### config.mk
export PLATFORM = ihp-sg13g2
export DESIGN_NAME = axi4s_uart_tx_flat
export DESIGN_NICKNAME = d
export VERILOG_FILES = /design/src/rtl/axi4s_uart_tx_if.sv /design/src/rtl/axi4s_uart_tx.sv /design/src/flat_wrapper.sv
export SDC_FILE = /design/constraint.sdc
export NUM_CORES = 1
export LEC_CHECK = 0
export BUFFER_PORTS_ARGS = -buffer_cell sg13g2_buf_2
export CAP_MARGIN = 20
export CELL_PAD_IN_SITES_DETAIL_PLACEMENT = 0
export CELL_PAD_IN_SITES_GLOBAL_PLACEMENT = 2
export CORE_MARGIN = 24
export CORE_UTILIZATION = 40
export CTS_BUF_LIST = sg13g2_buf_4
export DETAILED_ROUTE_END_ITERATION = 16
export HOLD_SLACK_MARGIN = 0.15
export PLACE_DENSITY = 0.92
export SLEW_MARGIN = 20
export SYNTH_ARGS = -nofsm -noshare
export SYNTH_HDL_FRONTEND = slang
export SYNTH_SLANG_ARGS = --single-unit
### constraint.sdc
create_clock -name aclk -period 1.7 [get_ports aclk]
set_input_delay 0.085 -clock aclk [delete_from_list [all_inputs] [get_ports aclk]]
set_output_delay 0.085 -clock aclk [all_outputs]
set_load 0.005 [all_outputs]
### src/rtl/axi4s_uart_tx_if.sv
// AXI4-Stream byte channel feeding the UART transmitter.
interface axi4s_uart_tx_if;
    logic       tvalid;
    logic       tready;
    logic [7:0] tdata;

    modport master (output tvalid, output tdata, input tready);
    modport slave  (input tvalid, input tdata, output tready);
endinterface

### src/rtl/axi4s_uart_tx.sv
// UART transmitter: AXI4-Stream bytes in, 8-bit async frames out on uart_txd.
// Define AXI4S_UART_TX_PARITY_EN to add an even-parity bit; SYNTHESIS selects BAUD_RATE over BAUD_RATE_SIM.
module axi4s_uart_tx #(
    parameter real ACLK_FREQUENCY = 200000000.0,
    parameter int  BAUD_RATE      = 9600,
    parameter int  BAUD_RATE_SIM  = 50000000,
    parameter int  STOP_BITS      = 1
) (
    input  logic            aclk,
    input  logic            areset,
    axi4s_uart_tx_if.slave  tx_byte,
    output logic            uart_txd,
    output logic            tx_busy
);

    localparam int T_SYN = int'(ACLK_FREQUENCY / real'(BAUD_RATE));
    localparam int T_SIM = int'(ACLK_FREQUENCY / real'(BAUD_RATE_SIM));
`ifdef SYNTHESIS
    localparam int T = T_SYN;
`else
    localparam int T = T_SIM;
`endif
    localparam int            TW        = (T > 1) ? $clog2(T) : 1;
    localparam logic [TW-1:0] TICK_MAX  = TW'(T - 1);
    localparam logic [2:0]    STOP_LAST = 3'(STOP_BITS - 1);

    // Both baud settings must give at least two clocks per bit.
    if (T_SYN < 2 || T_SIM < 2 || (STOP_BITS != 1 && STOP_BITS != 2)) begin : g_param_check
        $error("axi4s_uart_tx: clocks per bit must be >= 2 and STOP_BITS must be 1 or 2");
    end

    typedef enum logic [2:0] {
        S_IDLE,
        S_START,
        S_DATA,
`ifdef AXI4S_UART_TX_PARITY_EN
        S_PARITY,
`endif
        S_STOP
    } state_t;

    state_t        state_q, state_d;
    logic [TW-1:0] tick_q, tick_d;
    logic [2:0]    bit_idx_q, bit_idx_d;
    logic [7:0]    shift_q, shift_d;
    logic          txd_q, txd_d;
    logic          busy_q, busy_d;
    logic          tready_q, tready_d;
`ifdef AXI4S_UART_TX_PARITY_EN
    logic          parity_q, parity_d;
`endif

    logic transfer;
    logic bit_done;

    assign transfer = tx_byte.tvalid && tready_q;
    assign bit_done = (tick_q == '0);

    // NOTE: sync reset has priority, so tvalid is ignored on any edge with areset high.
    always_ff @(posedge aclk) begin
        if (areset) begin
            state_q   <= S_IDLE;
            tick_q    <= '0;
            bit_idx_q <= '0;
            shift_q   <= '0;
            txd_q     <= 1'b1;
            busy_q    <= 1'b0;
            tready_q  <= 1'b0;
`ifdef AXI4S_UART_TX_PARITY_EN
            parity_q  <= 1'b0;
`endif
        end else begin
            // NOTE: non-blocking everywhere here so every flop samples the pre-edge values.
            state_q   <= state_d;
            tick_q    <= tick_d;
            bit_idx_q <= bit_idx_d;
            shift_q   <= shift_d;
            txd_q     <= txd_d;
            busy_q    <= busy_d;
            tready_q  <= tready_d;
`ifdef AXI4S_UART_TX_PARITY_EN
            parity_q  <= parity_d;
`endif
        end
    end

    // Next state and datapath; the tick counter reloads at every bit boundary.
    always_comb begin
        state_d   = state_q;
        tick_d    = tick_q;
        bit_idx_d = bit_idx_q;
        shift_d   = shift_q;
`ifdef AXI4S_UART_TX_PARITY_EN
        parity_d  = parity_q;
`endif
        unique case (state_q)
            S_IDLE: begin
                if (transfer) begin
                    state_d   = S_START;
                    tick_d    = TICK_MAX;
                    bit_idx_d = '0;
                    shift_d   = tx_byte.tdata;
`ifdef AXI4S_UART_TX_PARITY_EN
                    parity_d  = ^tx_byte.tdata;
`endif
                end
            end
            S_START: begin
                tick_d = bit_done ? TICK_MAX : tick_q - 1'b1;
                if (bit_done) begin
                    state_d   = S_DATA;
                    bit_idx_d = '0;
                end
            end
            S_DATA: begin
                tick_d = bit_done ? TICK_MAX : tick_q - 1'b1;
                if (bit_done) begin
                    shift_d = {1'b0, shift_q[7:1]};
                    if (bit_idx_q == 3'd7) begin
                        bit_idx_d = '0;
`ifdef AXI4S_UART_TX_PARITY_EN
                        state_d   = S_PARITY;
`else
                        state_d   = S_STOP;
`endif
                    end else begin
                        bit_idx_d = bit_idx_q + 1'b1;
                    end
                end
            end
`ifdef AXI4S_UART_TX_PARITY_EN
            S_PARITY: begin
                tick_d = bit_done ? TICK_MAX : tick_q - 1'b1;
                if (bit_done) state_d = S_STOP;
            end
`endif
            S_STOP: begin
                tick_d = bit_done ? TICK_MAX : tick_q - 1'b1;
                if (bit_done) begin
                    if (bit_idx_q == STOP_LAST) begin
                        state_d   = S_IDLE;
                        tick_d    = '0;
                        bit_idx_d = '0;
                    end else begin
                        bit_idx_d = bit_idx_q + 1'b1;
                    end
                end
            end
            default: state_d = S_IDLE;
        endcase
    end

    // Outputs are registered one edge behind the state, keeping uart_txd glitch-free.
    always_comb begin
        txd_d = 1'b1;
        unique case (state_q)
            S_START:  txd_d = 1'b0;
            S_DATA:   txd_d = shift_q[0];
`ifdef AXI4S_UART_TX_PARITY_EN
            S_PARITY: txd_d = parity_q;
`endif
            default:  txd_d = 1'b1;
        endcase
        busy_d   = (state_q != S_IDLE) && (state_d != S_IDLE);
        tready_d = (state_d == S_IDLE);
    end

    assign uart_txd       = txd_q;
    assign tx_busy        = busy_q;
    assign tx_byte.tready = tready_q;

endmodule

### src/flat_wrapper.sv
// flat-port wrapper written by rule: the top's interface ports become plain ports
module axi4s_uart_tx_flat 
#(
    parameter real ACLK_FREQUENCY = 200000000.0,
    parameter int  BAUD_RATE      = 9600,
    parameter int  BAUD_RATE_SIM  = 50000000,
    parameter int  STOP_BITS      = 1
)
  (aclk, areset, uart_txd, tx_busy, tx_byte_tvalid, tx_byte_tdata, tx_byte_tready);
  axi4s_uart_tx_if tx_byte_i ();
  input  logic aclk;
  input  logic areset;
  output logic uart_txd;
  output logic tx_busy;
  input wire logic [$bits(tx_byte_i.tvalid)-1:0] tx_byte_tvalid;
  input wire logic [$bits(tx_byte_i.tdata)-1:0] tx_byte_tdata;
  output wire logic [$bits(tx_byte_i.tready)-1:0] tx_byte_tready;
  assign tx_byte_i.tvalid = tx_byte_tvalid;
  assign tx_byte_i.tdata = tx_byte_tdata;
  assign tx_byte_tready = tx_byte_i.tready;
  axi4s_uart_tx #(.ACLK_FREQUENCY(ACLK_FREQUENCY), .BAUD_RATE(BAUD_RATE), .BAUD_RATE_SIM(BAUD_RATE_SIM), .STOP_BITS(STOP_BITS)) u_core (.aclk(aclk), .areset(areset), .tx_byte(tx_byte_i), .uart_txd(uart_txd), .tx_busy(tx_busy));
endmodule
### After elaboration in Yosys (flattened, before gate mapping)

Index checks and enable logic that the tools add are counted.

| operators by class | value |
|---|---|
| reduce and logical (&&, ||, !) cells | 15 |
| multiplexer cells | 23 |
| add/subtract/negate cells | 2 |
| order comparisons | 0 |
| bitwise gates (word level) | 0 |
| shift-type cells | 0 |
| divide/modulo/power cells | 0 |
| eq/ne operators | 8 |
| $mul | 0 |

Operator list:

| cell | count |
|---|---|
| $mux W15 | 4 |
| $pmux W15 S3 | 1 |
| $mux W3 | 12 |
| $pmux W3 S4 | 2 |
| $mux W8 | 2 |
| $pmux W8 S2 | 1 |
| $logic_not A15 Y1 | 1 |
| $sub A15 B1 Y15 const B | 1 |
| $logic_not A3 Y1 | 3 |
| $reduce_bool A3 Y1 | 3 |
| $ne A2 B1 Y1 const B | 4 |
| $eq A3 B2 Y1 const B | 2 |
| $reduce_and A5 Y1 | 1 |
| $reduce_bool A4 Y1 | 1 |
| $add A3 B1 Y3 const B | 1 |
| $eq A3 B1 Y1 const B | 1 |
| $eq A3 B3 Y1 const B | 1 |
| $reduce_and A3 Y1 | 1 |
| $logic_and A1 B1 Y1 | 2 |
| $pmux W1 S2 | 1 |
| $reduce_and A2 Y1 | 1 |
| $reduce_bool A2 Y1 | 1 |
| $reduce_or A2 Y1 | 1 |

| storage, ports and cells | value |
|---|---|
| memories kept | 0 |
| register bits after elaboration | 32 |
| input bits | 11 |
| output and inout bits | 3 |
| logic and storage cells | 55 |
| bits in latches | 0 |
| bits in writable memories | 0 |
| bits in read-only memories | 0 |

### Depth between registers and ports, before layout

Gate-level depths: netlist of the first run.

| logic depth | value |
|---|---|
| depth after elaboration | 6 |
| mapped depth | 7 |
| depth with buffers taken out | 5 |

### Worst setup path after synthesis of the first run

OpenSTA, ideal clock, no wires.

| timing path | value |
|---|---|
| kind | reg2reg |
| from | register u_core.tick_q[0] |
| to | register u_core.bit_idx_q[2] |
| data required time | 1579 ps |
| arrival | 1095 ps |
| buffers on the path | 1 |
| stages on the path, launching flop included | 7 |
| library setup time | 121 ps |
| setup slack | 484 ps |
| period minus slack after synthesis | 1216 ps |
| path through | dfrbpq_1 -> nor4_2 -> and4_1 -> buf_8 -> nand3_1 -> mux2_1 -> a21oi_2 |

| between the ends | value |
|---|---|
| cells in the longest elaborated chain, start to end | 3 |
| elaborated cells between the ends (all ways) | 5 |
| classes of those cells | eq/ne: 3; reduce/logical: 2 |

RTL lines:

| what | RTL line | RTL |
|---|---|---|
| start: declaration | axi4s_uart_tx.sv:43 | `logic [TW-1:0] tick_q, tick_d;` |
| start signal: assignment | axi4s_uart_tx.sv:75 | `tick_q <= tick_d;` |
| $logic_not A15 Y1 (*) | axi4s_uart_tx.sv:57 | `assign bit_done = (tick_q == '0);` |
| $ne A2 B1 Y1 (no source line) | n/a |  |
| $reduce_and A5 Y1 (no source line) (*) | n/a |  |
| end signal: assignment | axi4s_uart_tx.sv:76 | `bit_idx_q <= bit_idx_d;` |
| end: declaration | axi4s_uart_tx.sv:44 | `logic [2:0] bit_idx_q, bit_idx_d;` |

Mark *: on every way between the ends. The rest lies on a longest branch, timed or not.
A chain may end at the register's enable or synchronous reset.

### Final worst setup path of the first run

| timing path | value |
|---|---|
| from | register u_core.tick_q[7] |
| to | register u_core.shift_q[2] |

| between the ends | value |
|---|---|
| cells in the longest elaborated chain, start to end | 3 |

RTL lines:

| what | RTL line | RTL |
|---|---|---|
| $logic_not A15 Y1 | axi4s_uart_tx.sv:57 |  |
| $ne A2 B1 Y1 (no source line) | n/a |  |
| $reduce_and A3 Y1 (no source line) | n/a |  |
| end signal: assignment | axi4s_uart_tx.sv:77 | `shift_q <= shift_d;` |
| end: declaration | axi4s_uart_tx.sv:45 | `logic [7:0] shift_q, shift_d;` |

Every way passes these cells.

==> flow_summary_export.csv, run 1 <==
group,metric,value,unit
clocking,cts_sinks,31,
power_and_ir_drop,combinationalPowerShare,37.1,%
synthesis,yosysSeqAreaShare,48.6,%
synthesis,synth_area,3130,um^2
global_routing,antenna_found_initial,0,
sta,drv_fanout,0,
global_routing,grt_max_degree,9,
global_routing,grtUsagemetal4,0,%
clocking,clk_pin_slew,0.04,ns
sta,period_needed,1.55,ns
floorplan,io_pins,14,
power_and_ir_drop,p_per_area,731,nW/um^2
global_routing,grt_pass1_wl,8.70,mm
placement,dp_hpwl,4.00,mm
critical_path,path_max_fanout,8,
power_and_ir_drop,intPower,1870,uW
synthesis,synth_area_leaders,"dfrbpq_1 49%, nor2_1 7.9%, mux2_1 4.6%",
synthesis,synth.distinct_cells,29,
synthesis,yosysMostFrequentCell,"nor2_1",
clocking,cts_root_buf,"buf_4",
sta,period_share,91.4,%
sta,holdWs,0.242,ns
clocking,clk_latency,0.22,ns
routing,drc,0,
global_routing,grt_pass1_vias,1554,
floorplan,die_w,136,um
sta,drv_slew,0,
sta,grt_setup_unrepaired,"false",
power_and_ir_drop,p_sw,887,uW
sta,setup_viol_count_final,0,
global_routing,overflow,0,
clocking,cts_buffer_depth,2,
sta,fin_setup_tns,0,ns
routing,via_count,1498,
power_and_ir_drop,ir_worst_vdd,5.37,mV
routing,avgRoutedWirePerCell,20.0,um
power_and_ir_drop,p_clk_share,13.3,%
layout,area_growth_syn_to_layout,20.5,%
synthesis,ys_top_cells_by_count,"34 x nor2_1, 31 x dfrbpq_1, 16 x nor3_1, 16 x o21ai_1, 14 x nand2_1",
routing,routed_wl,5.33,mm
synthesis,synth_cells,200,
floorplan,nWellTaps,0,
floorplan,core_area,7340,um^2
synthesis,synth.largest_area_cell,"dfrbpq_1",
synthesis,yosys_warnings,1,
sta,worst_pin_slew,0.373,ns
clocking,numCtsBuffers,9,
routing,drtAntennaViolNets,0,
synthesis,synth_top_area_share,48.6,%
critical_path,ff2ff_setup_slack,0.15,ns
clocking,tritoncts,"done",
hold_path,holdPathStages,5,
placement,portBuffers,13,
layout,fin_util,51.3,%
routing,first_iter_violations,115,
global_routing,grt.busiest_layer,"Metal2",
hold_path,hold_class,"in -> reg",
hold_path,hp-start,"tx_byte_tvalid",
sta,hold_viol,0,
floorplan,die-area,18600,um^2
power_and_ir_drop,leakage,0.234,uW
layout,nets,279,
global_routing,grt_usage,4.27,%
sta,slew_headroom,85.1,%
critical_path,startpoint,"u_core.tick_q[7]$_SDFFE_PP0P_",
critical_path,critPathCaptureType,"flop",
layout,fill_cells,447,
layout,post-route-cell-area,3770,um^2
critical_path,crit_arrival,1.66,ns
power_and_ir_drop,p_seq_share,49.5,%
layout,drive_gt1_share,11.2,%
job,max_cap_violations,0,
clocking,htreeDepth,3,
power_and_ir_drop,swShare,32.2,%
hold_path,min_to,"u_core.shift_q[7]$_SDFFE_PP0P_",
placement,dpl_cell_area,3450,um^2
routing,vias_per_cell,5.61,
floorplan,die_h,136,um
critical_path,r2r_cells,6,
critical_path,path_class,"reg -> reg",
synthesis,syn_area_per_cell,15.6,um^2
layout,antenna_cells,0,
global_routing,use_metal2,10.7,%
placement,numPlacedInstances,246,
synthesis,synthFlopType,"dfrbpq_1",
critical_path,required,1.81,ns
critical_path,r2r_start,"u_core.tick_q[7]$_SDFFE_PP0P_",
critical_path,cp-start-kind,"flop",
sta,max_freq,0.644,GHz
floorplan,initial_core_util,42.6,%
sta,fin_skew,0.00369,ns
synthesis,ys_seq_elements,31,
critical_path,r2r-end,"u_core.shift_q[2]$_SDFFE_PP0P_",
floorplan,rows,22,
global_routing,use_metal3,6.85,%
routing,dr.pass1.iters,4,
layout,final_cells,267,
status,status,"completed",
placement,gp_congestion,0.456,
## flip-flops by register name, summed over array words and instances, names as in the netlist
| signal | count |
|---|---|
| u_core.tick_q | 15 |
| u_core.tx_byte.tready | 1 |
| u_core.tx_busy | 1 |
| u_core.shift_q | 8 |
| u_core.uart_txd | 1 |
| u_core.bit_idx_q | 3 |
| u_core.state_q | 2 |
## worst max path at each step
| stage | end | slack (ns) | depth (start not counted) |
|---|---|---|---|
| CTS | u_core.shift_q[2]$_SDFFE_PP0P_ | 0.02 | 7 |
| finish | u_core.shift_q[2]$_SDFFE_PP0P_ | 0.15 | 6 |
| global placement | u_core.tick_q[14]$_SDFFE_PP0P_ | 0.33 | 6 |
| detailed placement | u_core.tick_q[14]$_SDFFE_PP0P_ | 0.33 | 6 |
| global route | u_core.shift_q[2]$_SDFFE_PP0P_ | 0.04 | 6 |
| floorplan | u_core.bit_idx_q[2]$_SDFFE_PP0P_ | 0.48 | 6 |
## layout by cell type, fill, tap and decap left out
cell type	n
a221oi_1	5
nor4_2	3
dfrbpq_1	31
dlygate4sd3_1	9
a22oi_1	5
xor2_1	1
o21ai_1	16
inv_1	12
nor3_1	15
buf_4	9
and2_1	2
a21oi_2	2
or2_1	4
nor2b_1	2
buf_1	13
nor3_2	1
tiehi	31
a21o_1	3
and3_1	2
nand2b_1	4
nor2_1	34
nand3b_1	1
nand4_1	5
a21oi_1	12
buf_2	15
and4_1	1
mux2_1	8
nand2_1	14
nand3_1	7
## final cells by class
type / instances / area (um^2) / area share [%]
clock buffers: 9 / 131 / 3.46
inverters: 11 / 59.9 / 1.59
repair buffers: 37 / 377 / 10.0
clock inverters: 1 / 5.44 / 0.144
tie cells: 31 / 225 / 5.97
multi-input cells: 147 / 1450 / 38.5
flip-flops and latches: 31 / 1520 / 40.3
## layer usage
metal   vias to the layer above  wire length (um)
Metal1                      824                 -
Metal2                      658              2870
Metal3                       16              2360
Metal4                        0                99
Metal5                        -                 0
## worst max-delay path, cell delays in order, from the launching register on
cell           delay, ns
dfrbpq_1            0.19
nor4_2              0.22
and4_1              0.32
a21oi_2             0.18
nor2_1              0.09
nor3_1              0.04
dlygate4sd3_1       0.38
## logic make-up (layout without fill, tap and decap cells)
group	Yosys count	count (layout)	share of synthesized area, %
AO/OA/AOI/OAI	43	43	14.3
AND/OR/NAND/NOR	95	95	26.5
buffers and inverters	21	58	5.34
other	1	31	0.232
XOR/XNOR	1	1	0.464
flip-flops	31	31	48.6
multiplexers	8	8	4.64
## power by group through the flow
stage               Sequential, uW  Combinational, uW  Clock, uW
CTS                           1360               1000        383
floorplan                     1340                803          0
detailed placement            1370                983          0
global placement              1370                987          0
finish                        1370               1020        368
global route                  1390               1160        411
## metrics by stage
step	power, uW	setup slack (ns)
6_report	2760	0.146
5_1_grt	2960	0.0400
4_1_cts	2750	0.0224
3_5_place_dp	2350	0.330
3_3_place_gp	2360	0.331
2_1_floorplan	2150	0.484
## timing repair
action / CTS / global route
setup endpoints to repair: 0 / 1
hold buffers: 9 / 0
setup buffers: 0 / 2
resized for setup: 0 / 3
hold endpoints to repair: 9 / 0
Note: power is estimated with default switching activity, not from simulation.
==> run 2, diff against run 1 <==
ABC_AREA = 1   (was unset)
CORE_UTILIZATION = 39   (was 40)
==> flow_summary_export.csv, run 2 <==
group,metric,value,unit
critical_path,critPathCaptureType,"flop",
global_routing,grt_usage,4.02,%
clocking,cts_resized,0,
critical_path,path_cells,"nor2_2 > nand3_1 > nor3_2 > nand3_1 > nor3_2 > nand3_1 > buf_4 > inv_2 > nand2_2 > nand2b_2 > inv_4 > nor2b_1 > nor3_1",
layout,final_common_cell,"nand2_1",
layout,area_growth_syn_to_layout,18.1,%
synthesis,yosysMostFrequentCell,"nand2_1",
layout,largest_reg_flops,15,
routing,vias_per_cell,5.13,
routing,avgRoutedWirePerCell,17.8,um
global_routing,antenna_found_initial,0,
power_and_ir_drop,p_seq_share,48.5,%
critical_path,cp-start-kind,"flop",
routing,dr.pass1.iters,4,
power_and_ir_drop,swShare,32.9,%
job,max_cap_violations,0,
floorplan,nWellTaps,0,
critical_path,cp_common_cell,"nand3_1",
floorplan,core_area,7340,um^2
layout,drive_gt1_share,13.4,%
hold_path,holdPathStages,4,
floorplan,die-area,18700,um^2
sta,period_needed,1.53,ns
critical_path,startpoint,"u_core.tick_q[0]$_SDFFE_PP0P_",
clocking,cts_root_buf,"buf_4",
power_and_ir_drop,p_per_area,825,nW/um^2
critical_path,critPathMaxStageDelay,0.19,ns
routing,drc,0,
sta,fin_setup_tns,0,ns
critical_path,required,1.80,ns
power_and_ir_drop,intPower,2010,uW
routing,drtAntennaViolNets,0,
clocking,cts_buffer_depth,2,
critical_path,crit_arrival,1.63,ns
layout,antenna_cells,0,
floorplan,io_pins,14,
power_and_ir_drop,total_power,3000,uW
sta,setup_ws,0.171,ns
synthesis,synth.largest_area_cell,"dfrbpq_1",
synthesis,synth_top_area_share,49.4,%
critical_path,path_class,"reg -> reg",
hold_path,hold_class,"in -> reg",
synthesis,synth_area,3070,um^2
synthesis,synthFlopType,"dfrbpq_1",
global_routing,grt_pass1_wl,8.02,mm
critical_path,r2r-end,"u_core.shift_q[5]$_SDFFE_PP0P_",
layout,reg_top3,"u_core.tick_q (15), u_core.shift_q (8), u_core.bit_idx_q (3)",
critical_path,cpMaxStageDelayCell,"dfrbpq_1",
layout,regArea,1520,um^2
synthesis,yosys_warnings,1,
placement,numPlacedInstances,262,
synthesis,synth_area_leaders,"dfrbpq_1 49%, nand2_1 7.6%, a21oi_1 7.4%",
global_routing,overflow,0,
layout,regMostFlops,"u_core.tick_q",
routing,first_iter_violations,37,
sta,drv_slew,0,
synthesis,ys_seq_elements,31,
sta,holdWs,0.158,ns
clocking,clk_pin_slew,0.04,ns
critical_path,r2r_cells,13,
global_routing,grt_pass1_vias,1501,
clocking,clk_latency,0.22,ns
critical_path,r2r_start,"u_core.tick_q[0]$_SDFFE_PP0P_",
sta,fin_skew,0.00330,ns
power_and_ir_drop,p_clk_share,12.3,%
global_routing,grt_max_degree,9,
critical_path,path_max_fanout,8,
sta,period_share,89.9,%
synthesis,syn_area_per_cell,14.3,um^2
sta,drv_fanout,0,
placement,dp_hpwl,3.79,mm
layout,layout_common_cells,"32 x nand2_1, 31 x dfrbpq_1, 31 x tiehi",
sta,worst_pin_slew,0.246,ns
status,status,"completed",
floorplan,rows,22,
placement,portBuffers,13,
synthesis,ys_top_cells_by_count,"32 x nand2_1, 31 x dfrbpq_1, 25 x a21oi_1",
clocking,tritoncts,"done",
hold_path,hp-start,"tx_byte_tdata[6]",
placement,place_ws,0.111,ns
placement,gp_congestion,0.452,
synthesis,yosysSeqAreaShare,49.4,%
critical_path,ff2ff_setup_slack,0.17,ns
floorplan,die_h,137,um
routing,via_count,1415,
floorplan,initial_core_util,41.8,%
floorplan,die_w,137,um
power_and_ir_drop,p_sw,984,uW
layout,fill_cells,459,
critical_path,cp.buffers_inverters,3,
routing,routed_wl,4.91,mm
clocking,cts_sinks,31,
power_and_ir_drop,combinationalPowerShare,39.2,%
clocking,numCtsBuffers,9,
critical_path,crit_family,"simple AND/OR/NAND/NOR gates",
layout,multiInputGateArea,1370,um^2
synthesis,synth.distinct_cells,24,
synthesis,synth_cells,215,
clocking,htreeDepth,3,
sta,slew_headroom,90.2,%
sta,max_freq,0.654,GHz
power_and_ir_drop,leakage,0.241,uW
layout,final_cells,276,
layout,nets,288,
sta,setup_viol_count_final,0,
sta,hold_viol,0,
power_and_ir_drop,ir_worst_vdd,3.66,mV
hold_path,min_to,"u_core.shift_q[6]$_SDFFE_PP0P_",
==> run 2: how the worst max path moves through the flow <==
stage                                      to  slack, ns  cells after the start
5_1_grt        u_core.shift_q[5]$_SDFFE_PP0P_     -0.007                     13
4_1_cts        u_core.shift_q[5]$_SDFFE_PP0P_        0.1                     12
3_5_place_dp   u_core.shift_q[5]$_SDFFE_PP0P_       0.11                     12
6_report       u_core.shift_q[5]$_SDFFE_PP0P_       0.17                     13
2_1_floorplan    u_core.state_q[0]$_SDFF_PP0_       0.18                     11
3_3_place_gp   u_core.shift_q[5]$_SDFFE_PP0P_       0.16                     12
==> run 2: repair_timing <==
| action | 4_1_cts | 5_1_grt |
|---|---|---|
| endpoints found under the setup margin | 0 | 25 |
| setup buffers | 0 | 2 |
| hold endpoints to repair | 4 | 0 |
| hold buffers | 2 | 0 |
==> run 2: power by group through the flow <==
stage                     clock, uW  combinational (uW)  sequential [uW]
final                           368                1170             1450
after global placement            0                1140             1460
after detailed placement          0                1120             1470
after global routing            411                1330             1480
after floorplan                   0                 872             1440
after CTS                       381                1130             1460
==> run 2: worst min-delay path, stage by stage <==
cell and delay (ns):
buf_2 0.06, o21ai_1 0.08, nor2b_1 0.09, nor3_1 0.04
==> run 2: logic make-up after synthesis <==
logic type,synth area share (%)
compound gates,14.3
xor+xnor,2.84
buf+inv,5.85
flops,49.4
other cells,0.236
simple gates,27.3
==> run 2: cell type report <==
cell class | count | area share (%)
clock buffer | 9 | 3.60
multi-input combinational | 153 | 37.7
timing repair buffer | 25 | 6.40
sequential | 31 | 41.8
clock inverter | 1 | 0.150
inverter | 26 | 4.15
tie | 31 | 6.20
==> run 2: stage by stage <==
stage          area, um^2  utilization [%]
6_report             3630             49.4
3_3_place_gp         3440             46.8
3_5_place_dp         3440             46.8
4_1_cts              3610             49.1
5_1_grt              3630             49.4
2_1_floorplan        3290                -
==> run 2: metal layers <==
layer	vias to the layer above	global-route usage (%)	wire, um
Metal5	-	0	0
Metal2	591	8.88	2450
Metal4	0	0	30
Metal3	12	7.33	2420
Metal1	812	-	-
